### src/rtl/hilo_md_pkg.sv
// Shared definitions for the HI/LO multiply/divide unit: request-bit positions,
// FSM state encoding and the default datapath width.
package hilo_md_pkg;

  localparam int unsigned MD_DATA_W = 32;

  // Decoder request vectors: bit 0 is the signed / LO variant, bit 1 the unsigned / HI variant.
  localparam int unsigned REQ_SIGNED   = 0;
  localparam int unsigned REQ_UNSIGNED = 1;
  localparam int unsigned REQ_LO       = 0;
  localparam int unsigned REQ_HI       = 1;

  typedef enum logic [1:0] {
    ST_IDLE = 2'd0,
    ST_MUL  = 2'd1,
    ST_DIV  = 2'd2
  } md_state_e;

endpackage

### src/rtl/hilo_md_unit_div_core.sv
// Iterative restoring divider on unsigned magnitudes: one quotient bit per cycle,
// DATA_W cycles per divide; q/r are the final-step values while done is high.
module md_div_core #(
  parameter int unsigned DATA_W = 32
) (
  input  logic              clk,
  input  logic              resetn,
  input  logic              start,
  input  logic              abort,
  input  logic [DATA_W-1:0] dividend,
  input  logic [DATA_W-1:0] divisor,
  output logic              done,
  output logic [DATA_W-1:0] q,
  output logic [DATA_W-1:0] r
);

  localparam int unsigned CW = $clog2(DATA_W);

  logic              running;
  logic [CW-1:0]     count;
  logic [DATA_W-1:0] rem;
  logic [DATA_W-1:0] quo;
  logic [DATA_W-1:0] dvs;
  logic [DATA_W:0]   rem_shift;
  logic [DATA_W:0]   diff;
  logic              take;
  logic [DATA_W-1:0] rem_nxt;
  logic [DATA_W-1:0] quo_nxt;

  // The dividend is shifted out of quo's MSB while quotient bits fill in from the LSB.
  always_comb begin
    rem_shift = {rem, quo[DATA_W-1]};
    diff      = rem_shift - {1'b0, dvs};
    take      = ~diff[DATA_W];
    rem_nxt   = take ? diff[DATA_W-1:0] : rem_shift[DATA_W-1:0];
    quo_nxt   = {quo[DATA_W-2:0], take};
  end

  assign done = running && (count == CW'(DATA_W - 1));
  assign q    = quo_nxt;
  assign r    = rem_nxt;

  always_ff @(posedge clk or negedge resetn) begin
    if (!resetn) begin
      running <= 1'b0;
      count   <= '0;
      rem     <= '0;
      quo     <= '0;
      dvs     <= '0;
    end else if (abort) begin
      running <= 1'b0;
      count   <= '0;
    end else if (start) begin
      running <= 1'b1;
      count   <= '0;
      rem     <= '0;
      quo     <= dividend;
      dvs     <= divisor;
    end else if (running) begin
      rem   <= rem_nxt;
      quo   <= quo_nxt;
      count <= done ? '0 : count + 1'b1;
      if (done) begin
        running <= 1'b0;
      end
    end
  end

endmodule

### src/rtl/hilo_md_unit.sv
// EX-stage HI/LO owner: mult/multu with fixed latency, div/divu via the iterative
// core, mthi/mtlo writes and mfhi/mflo reads, with a stall for the EX stage while busy.
module hilo_md_unit
  import hilo_md_pkg::*;
#(
  parameter int unsigned DATA_W  = MD_DATA_W,
  parameter int unsigned MUL_LAT = 1
) (
  input  logic              clk,
  input  logic              resetn,
  input  logic              md_en,
  input  logic              md_cancel,
  input  logic [1:0]        MULT,
  input  logic [1:0]        DIV,
  input  logic [1:0]        MTHL,
  input  logic [1:0]        MFHL,
  input  logic [DATA_W-1:0] rs_data,
  input  logic [DATA_W-1:0] rt_data,
  output logic              md_stall,
  output logic              md_busy,
  output logic [DATA_W-1:0] hilo_rdata,
  output logic [DATA_W-1:0] hi,
  output logic [DATA_W-1:0] lo
);

  localparam int unsigned MCW = (MUL_LAT > 1) ? $clog2(MUL_LAT) : 1;

  md_state_e           state_q;
  md_state_e           state_d;
  logic                accept;
  logic                start_div;
  logic                start_mul;
  logic                do_mt;
  logic [DATA_W-1:0]   op_a;
  logic [DATA_W-1:0]   op_b;
  logic                mul_signed;
  logic [MCW-1:0]      mul_cnt;
  logic                mul_last;
  logic [2*DATA_W-1:0] ext_a;
  logic [2*DATA_W-1:0] ext_b;
  logic [2*DATA_W-1:0] product;
  logic                div_signed_op;
  logic [DATA_W-1:0]   rs_mag;
  logic [DATA_W-1:0]   rt_mag;
  logic                sign_q;
  logic                sign_r;
  logic                div_done;
  logic [DATA_W-1:0]   div_q;
  logic [DATA_W-1:0]   div_r;

  // DIV outranks MULT outranks MTHL when the decoder asserts more than one vector.
  assign accept    = (state_q == ST_IDLE) && md_en && !md_cancel;
  assign start_div = accept && (DIV != 2'b00);
  assign start_mul = accept && (DIV == 2'b00) && (MULT != 2'b00);
  assign do_mt     = accept && (DIV == 2'b00) && (MULT == 2'b00) && (MTHL != 2'b00);

  assign div_signed_op = DIV[REQ_SIGNED];
  assign rs_mag = (div_signed_op && rs_data[DATA_W-1]) ? -rs_data : rs_data;
  assign rt_mag = (div_signed_op && rt_data[DATA_W-1]) ? -rt_data : rt_data;

  assign ext_a   = mul_signed ? {{DATA_W{op_a[DATA_W-1]}}, op_a} : {{DATA_W{1'b0}}, op_a};
  assign ext_b   = mul_signed ? {{DATA_W{op_b[DATA_W-1]}}, op_b} : {{DATA_W{1'b0}}, op_b};
  assign product = ext_a * ext_b;

  assign mul_last = (mul_cnt == MCW'(MUL_LAT - 1));

  md_div_core #(
    .DATA_W(DATA_W)
  ) u_div_core (
    .clk      (clk),
    .resetn   (resetn),
    .start    (start_div),
    .abort    (md_cancel),
    .dividend (rs_mag),
    .divisor  (rt_mag),
    .done     (div_done),
    .q        (div_q),
    .r        (div_r)
  );

  always_ff @(posedge clk or negedge resetn) begin
    if (!resetn) begin
      state_q <= ST_IDLE;
    end else begin
      state_q <= state_d;
    end
  end

  always_comb begin
    state_d = state_q;
    case (state_q)
      ST_IDLE: begin
        if (start_div) begin
          state_d = ST_DIV;
        end else if (start_mul) begin
          state_d = ST_MUL;
        end
      end
      ST_MUL: begin
        if (md_cancel || mul_last) begin
          state_d = ST_IDLE;
        end
      end
      ST_DIV: begin
        if (md_cancel || div_done) begin
          state_d = ST_IDLE;
        end
      end
      default: state_d = ST_IDLE;
    endcase
  end

  always_comb begin
    md_busy  = (state_q != ST_IDLE);
    md_stall = md_busy && md_en && ((MULT | DIV | MTHL | MFHL) != 2'b00);
    if (MFHL[REQ_HI]) begin
      hilo_rdata = hi;
    end else if (MFHL[REQ_LO]) begin
      hilo_rdata = lo;
    end else begin
      hilo_rdata = '0;
    end
  end

  always_ff @(posedge clk or negedge resetn) begin
    if (!resetn) begin
      op_a       <= '0;
      op_b       <= '0;
      mul_signed <= 1'b0;
      mul_cnt    <= '0;
      sign_q     <= 1'b0;
      sign_r     <= 1'b0;
    end else if (start_mul) begin
      op_a       <= rs_data;
      op_b       <= rt_data;
      mul_signed <= MULT[REQ_SIGNED];
      mul_cnt    <= '0;
    end else if (start_div) begin
      sign_q <= div_signed_op && (rs_data[DATA_W-1] ^ rt_data[DATA_W-1]);
      sign_r <= div_signed_op && rs_data[DATA_W-1];
    end else if (state_q == ST_MUL) begin
      mul_cnt <= mul_cnt + 1'b1;
    end
  end

  // A cancel arriving on the final MUL/DIV cycle suppresses the HI/LO write.
  always_ff @(posedge clk or negedge resetn) begin
    if (!resetn) begin
      hi <= '0;
      lo <= '0;
    end else if ((state_q == ST_MUL) && !md_cancel && mul_last) begin
      hi <= product[2*DATA_W-1:DATA_W];
      lo <= product[DATA_W-1:0];
    end else if ((state_q == ST_DIV) && !md_cancel && div_done) begin
      lo <= sign_q ? -div_q : div_q;
      hi <= sign_r ? -div_r : div_r;
    end else if (do_mt) begin
      if (MTHL[REQ_HI]) begin
        hi <= rs_data;
      end
      if (MTHL[REQ_LO]) begin
        lo <= rs_data;
      end
    end
  end

endmodule

### config.mk
export PLATFORM = ihp-sg13g2
export DESIGN_NAME = hilo_md_unit
export DESIGN_NICKNAME = d
export VERILOG_FILES = /design/src/rtl/hilo_md_pkg.sv /design/src/rtl/hilo_md_unit_div_core.sv /design/src/rtl/hilo_md_unit.sv
export SDC_FILE = /design/constraint.sdc
export NUM_CORES = 2
export LEC_CHECK = 0
export ABC_AREA = 0
export BUFFER_PORTS_ARGS = -buffer_cell sg13g2_buf_2
export CORE_AREA = 22 22 715 649
export CTS_CLUSTER_SIZE = 7
export DETAILED_ROUTE_END_ITERATION = 10
export DIE_AREA = 0 0 737 671
export PLACE_DENSITY = 0.6
export SETUP_SLACK_MARGIN = 0.05
export SLEW_MARGIN = 20
export SYNTH_ARGS = -nofsm -noshare
export SYNTH_HDL_FRONTEND = slang
export SYNTH_SLANG_ARGS = --single-unit
export TNS_END_PERCENT = 50
### constraint.sdc
create_clock -name clk -period 6 [get_ports clk]
set_input_delay 0 -clock clk [delete_from_list [all_inputs] [get_ports clk]]
set_output_delay 0 -clock clk [all_outputs]
set_load 0.01 [all_outputs]
## Yosys cells after proc, flatten, opt, wreduce, memory -nomap -nowiden

Cells that the tools add are included.

| word-level totals | value |
|---|---|
| output and inout bits | 98 |
| input port bits | 76 |
| bits in registers | 236 |
| logic and storage cells | 115 |

| cells by class | value |
|---|---|
| muxes and demuxes | 37 |
| multipliers | 1 |
| reductions and logical operators | 41 |
| bitwise gates (word level) | 8 |
| equal/unequal tests | 7 |
| add/subtract/negate cells | 7 |

Operators with widths:

| cell | count |
|---|---|
| 2-to-1 mux 32 bit | 19 |
| 2-to-1 mux 64 bit | 2 |
| negation 32 bit | 4 |
| multiplier 64 x 64 -> 64 bit | 1 |
| subtractor 33 x 32 -> 33 bit | 1 |
| 2-to-1 mux 5 bit | 4 |
| logical AND 1 bit | 17 |
| nonzero test 2 bit | 7 |
| AND reduction 2 bit | 6 |
| nonzero test 3 bit | 4 |
| 2-to-1 mux 2 bit | 4 |
| 2-to-1 mux 1 bit | 7 |
| zero test 2 bit | 3 |
| OR 2 bit | 3 |
| case mux 2 bit (3 select lines) | 1 |
| adder 5 x 1 -> 5 bit, second input constant | 1 |
| == test 5 bit, second input constant | 1 |
| inequality test 2 bit, second input constant | 2 |
| inverter 1 bit | 4 |
| inequality test 3 bit, second input constant | 1 |
| AND reduction 3 bit | 1 |
| == test 2 x 1 -> 1 bit, second input constant | 1 |
| == test 2 bit, second input constant | 1 |
| logical OR 1 bit | 2 |
| other kinds (4) | 4 |

## Logic depth before layout (Yosys ltp)

| depth | value |
|---|---|
| depth after elaboration | 9 |
| depth in mapped cells | 57 |
| gate-level depth less buffers | 40 |

## Hierarchy

From an unflattened synthesis, not the netlist that was laid out.

| unflattened totals | value |
|---|---|
| cell total of the unflattened synthesis | 14608 |
| area total of the unflattened synthesis | 161857.8 um2 |

By module, submodules not included:

| module | sequential area each (um2) | cells each | instances | area an instance (um2) |
|---|---|---|---|---|
| hilo_md_unit | 6564.5 | 13844 | 1 | 150271.3 |
| md_div_core | 4996.9 | 764 | 1 | 11586.5 |

## Worst setup path after synthesis

Ideal clock, no wire load.

| timing path | value |
|---|---|
| path type | reg2reg |
| from | register op_b[4] |
| to | register hi[31] |
| stages on the path, launching flop included | 52 |
| path slack | 211 ps |
| data arrival time | 5651 ps |
| data required time | 5862 ps |
| period minus slack after synthesis | 5789 ps |
| path buffers | 12 |
| cell sequence | dfrbpq_1 > buf_8 > buf_8 > buf_8 > nand2_1 > o21ai_1 > buf_1 > xor2_1 > xnor2_1 > and3_1 > buf_1 > o21ai_1 > buf_1 > xor2_1 > xor2_1 > xnor2_1 > mux2_2 > a21o_1 > [16 not listed] > nand4_1 > a21o_1 > buf_4 > a21oi_2 > o21ai_1 > a21oi_1 > o21ai_1 > a21o_1 > buf_4 > a21oi_2 > o21ai_1 > a221oi_1 > or4_1 > a21oi_1 > nor2_2 > o21ai_1 > xnor2_1 > a221oi_1 |

| on the way | value |
|---|---|
| longest elaborated chain between the ends | 3 |

RTL lines:

| item | line | source |
|---|---|---|
| from (decl) | hilo_md_unit.sv:35 | `logic [DATA_W-1:0] op_b;` |
| from (signal assigned) | hilo_md_unit.sv:135 | `op_b <= rt_data;` |
| 2-to-1 mux 64 bit | hilo_md_unit.sv:62 | `assign ext_b = mul_signed ? {{DATA_W{op_b[DATA_W-1]}}, op_b} : {{DATA_W{1'b0}}, op_b};` |
| multiplier 64 x 64 -> 64 bit | hilo_md_unit.sv:63 | `assign product = ext_a * ext_b;` |
| 2-to-1 mux 32 bit | hilo_md_unit.sv:151 | `end else if ((state_q == ST_MUL) && !md_cancel && mul_last) begin` |
| to (signal assigned) | hilo_md_unit.sv:152 | `hi <= product[2*DATA_W-1:DATA_W];` |
| to (signal assigned) | hilo_md_unit.sv:156 | `hi <= sign_r ? -div_r : div_r;` |
| to (signal assigned) | hilo_md_unit.sv:159 | `hi <= rs_data;` |
| to (decl) | hilo_md_unit.sv:22 | `output logic [DATA_W-1:0] hi,` |

No other way between the ends.
A chain may end at the register's enable or synchronous reset.

## Worst setup path after layout

| timing path | value |
|---|---|
| from | register op_b[7] |
| to | register hi[29] |

The elaborated chain is that of the path after synthesis.

==> results.yml <==
global_route:
  global_route.usage.total_pct: 11.1
  grt_first_pass_wirelength_um: 661000
  global_route.overflow_total: 0
  pin_count_of_the_biggest_net_entering_global_routing: 9
  grt_antenna_before_repair: 5
  first_global_vias: 97052
cells_and_area:
  final_area_um2: 185000
  drive_gt1_share_pct: 8.03
  finish.net_count: 17771
  final_cell_count_no_fill: 17700
  number_of_antenna_repair_diodes: 0
  area_growth_pct: 19.5
timing:
  unrepaired_setup_endpoints_after_global_routing: "yes"
  whs_ns: 0.0119
  clock_skew_ns: 0.0217
  fanout_violations: 0
  slew_headroom_pct: 75.2
  timing_worst_slew_pin_value_ns: 0.622
  final_count_of_pins_violating_max_slew: 0
  final-hold-violation-count: 0
  final_critical_path_setup_slack_ns: -0.603
  finalCriticalPeriod_ns: 6.60
  max_freq_mhz: 151
  fin_crit_sh_pct: 110
  final_report_setup_violation_count: 17
die:
  start_util_pct: 35.9
  placeableCoreArea_um2: 432000
  die_extent_in_x_um: 737
  die-area_um2: 495000
  placementRows: 165
  fp.dieH_um: 671
  tap_cells: 0
  io_pins: 174
placed_design:
  dp_hpwl_um: 387000
  placed_cells: 17331
  gp_routability_congestion: 0.550
  placedInstanceArea_um2: 179000
  place_worst_setup_slack_ns: -0.803
  port-buffer-count: 173
yosys:
  synth_comb_area_leader: "simple AND/OR/NAND/NOR gates"
  basic_gate_share_of_the_synthesized_area_counting_and_or_nand_and_nor_cells_pct: 28.5
  synth_common_cells: "xnor2_1 (2234), nand2_1 (2127), o21ai_1 (1427)"
  synthesis.yosys.warnings: 1
  yosysSeqAreaShare_pct: 7.46
  synth-compound-area-share_pct: 20.6
  synth.ff_latch_count: 236
  post_synthesis_cell_area_um2: 155000
  syn-mean-instance-area_um2: 11.0
  post-synth-top-area-fraction_pct: 20.9
  synth_top_cells_by_area: "xnor2_1 (21%), nand2_1 (10%), o21ai_1 (8.3%)"
  synth_top_flop_cell: "dfrbpq_1"
  postSynthNetCount: 14140
  synthMuxAreaShare_pct: 1.83
  synth_xor_xnor_area_share_pct: 27.8
  synthMostInstantiatedCell: "xnor2_1"
  synth_top_cell_by_area: "xnor2_1"
  yosys.cell_types.count: 41
  synthesis.instances: 14064
setup_path:
  critical_path_peak_fanout: 6
  crit_path_start_kind: "flip-flop"
  timing.critical_path.slowest_stage_cell: "nor4_2"
  worstPathBufferInverterCount: 13
  end_kind: "flip-flop"
  critical_path.max_stage_delay_ns: 0.24
  critical-path-top-delay-family: "compound AO/OA/AOI/OAI gates"
  worst-endpoint-arrival_ns: 6.76
  setup.worst_path.class: "flip-flop to flip-flop"
  crit_required_ns: 6.16
cts:
  clock_transition_at_the_register_clock_pins_on_the_worst_setup_and_hold_paths_after_cts_ns: 0.02
  cts-htree-levels: 3
  clock_tree.root_cell: "buf_16"
  clock_tree.buffer_depth: 3
  tritoncts.num_buffers: 43
  clock_tree_from_tritoncts: "built"
  clock-sinks: 236
  clk_latency_ns: 0.29
routing:
  route.detailed.wl_per_inst_um: 25.1
  totalWireLength_um: 444000
  route.antenna.remaining_nets: 0
  post-route-drc-count: 0
  total_via_count_in_the_routed_design: 102811
  route.detailed.vias_per_inst: 5.81
  detailedRoute.firstIterationViolations: 6025
  number_of_detailed_route_iterations_in_the_first_pass: 5
status:
  status: "finished with violations"
  violations: "negative setup slack"
worst_hold_path:
  hold_path_class: "input pin to flip-flop"
run:
  drv_cap: 0
## per-layer routing
metal	GRT usage [%]	vias to the layer above	wire [um]
Metal1	-	53188	-
Metal2	24.8	46335	207000
Metal3	19.2	3206	208000
Metal4	0.732	82	27600
Metal5	0.161	-	2200
## sequential cells by signal (all words and copies together) (netlist names)
name and flops:
lo 32, u_div_core.rem 32, op_a 32, u_div_core.count 5, hi 32, mul_signed 1, state_q 2, u_div_core.running 1
sign_q 1, u_div_core.quo 32, u_div_core.dvs 32, op_b 32, sign_r 1, mul_cnt 1
## stage by stage
step | setup TNS [ns] | util (%)
global placement | -5.56 | 41.3
CTS | -2.50 | 42.7
floorplan | 0 | -
finish | -5.54 | 42.9
detailed placement | -6.83 | 41.3
global route | -16.04 | 42.9
## worst register-to-register path, delay by kind of cell (launching register included)
| kind | cells | stage delay [ns] |
|---|---|---|
| buffers and inverters | 13 | 1.37 |
| AND/OR/NAND/NOR | 8 | 1.19 |
| flip-flops | 1 | 0.23 |
| AO/OA/AOI/OAI | 22 | 2.74 |
| XOR/XNOR | 7 | 0.96 |
## repair_timing
| action | 4_1_cts | 5_1_grt |
|---|---|---|
| setup endpoints to repair | 20 | 40 |
| hold endpoints to repair | 56 | 6 |
| pin swaps | 222 | 169 |
| setup buffers | 229 | 77 |
| hold buffers | 43 | 6 |
| gates resized for setup | 238 | 95 |
## cell usage in the layout, fill, tap and decap left out, types with 36 or more instances in the layout
cell / netlist / layout
buf_1: 1155 / 4144
xnor2_1: 2234 / 2234
nand2_1: 2127 / 2114
o21ai_1: 1427 / 1427
nor2_1: 1010 / 998
a21oi_1: 982 / 937
buf_2: 216 / 772
xor2_1: 739 / 739
inv_1: 366 / 366
a22oi_1: 348 / 348
nand2b_1: 330 / 327
a21o_1: 328 / 323
and2_1: 304 / 304
nand3_1: 282 / 282
or2_1: 273 / 273
buf_8: 210 / 260
nand4_1: 248 / 248
dfrbpq_1: 236 / 217
nor2b_1: 197 / 195
nor3_1: 194 / 177
mux2_1: 155 / 155
buf_4: 178 / 136
a221oi_1: 132 / 132
or3_1: 83 / 83
and3_1: 77 / 76
buf_16: 32 / 65
a21oi_2: 13 / 58
dlygate4sd3_1: 0 / 49
nor4_1: 45 / 39
nand3b_1: 36 / 36
## cell type report
type	count	area, um2
fillers	28262	247000
inverters	373	2040
flip-flops and latches	236	11600
repair buffers	5377	46700
multi-input cells	11664	123000
clock buffers	49	2220
clock inverters	1	7.26
## kinds of logic after synthesis
logic type	after synthesis
AOI/OAI and AO/OA	3230
xor gates and xnor gates	2973
muxes	156
and+or+nand+nor	5305
DFF	236
buffers and inverters	2164
## path summary, 6_finish.rpt
check	to	startpoint	depth (start not counted)	slack, ns
worst max-delay path	hi[29]	op_b[7]	50	-0.60
worst min-delay path	op_b[6]	rt_data[6]	2	0.01
worst max register to register	hi[29]	op_b[7]	50	-0.60
worst min register to register	u_div_core.rem[8]	u_div_core.rem[8]	2	0.29
max in group asynchronous	hi[29]	resetn	8	4.05
min in group asynchronous	u_div_core.quo[10]	resetn	2	0.38
Power is not shown: default switching activity piles up to over one toggle a cycle in this logic, so the estimate is an artifact.
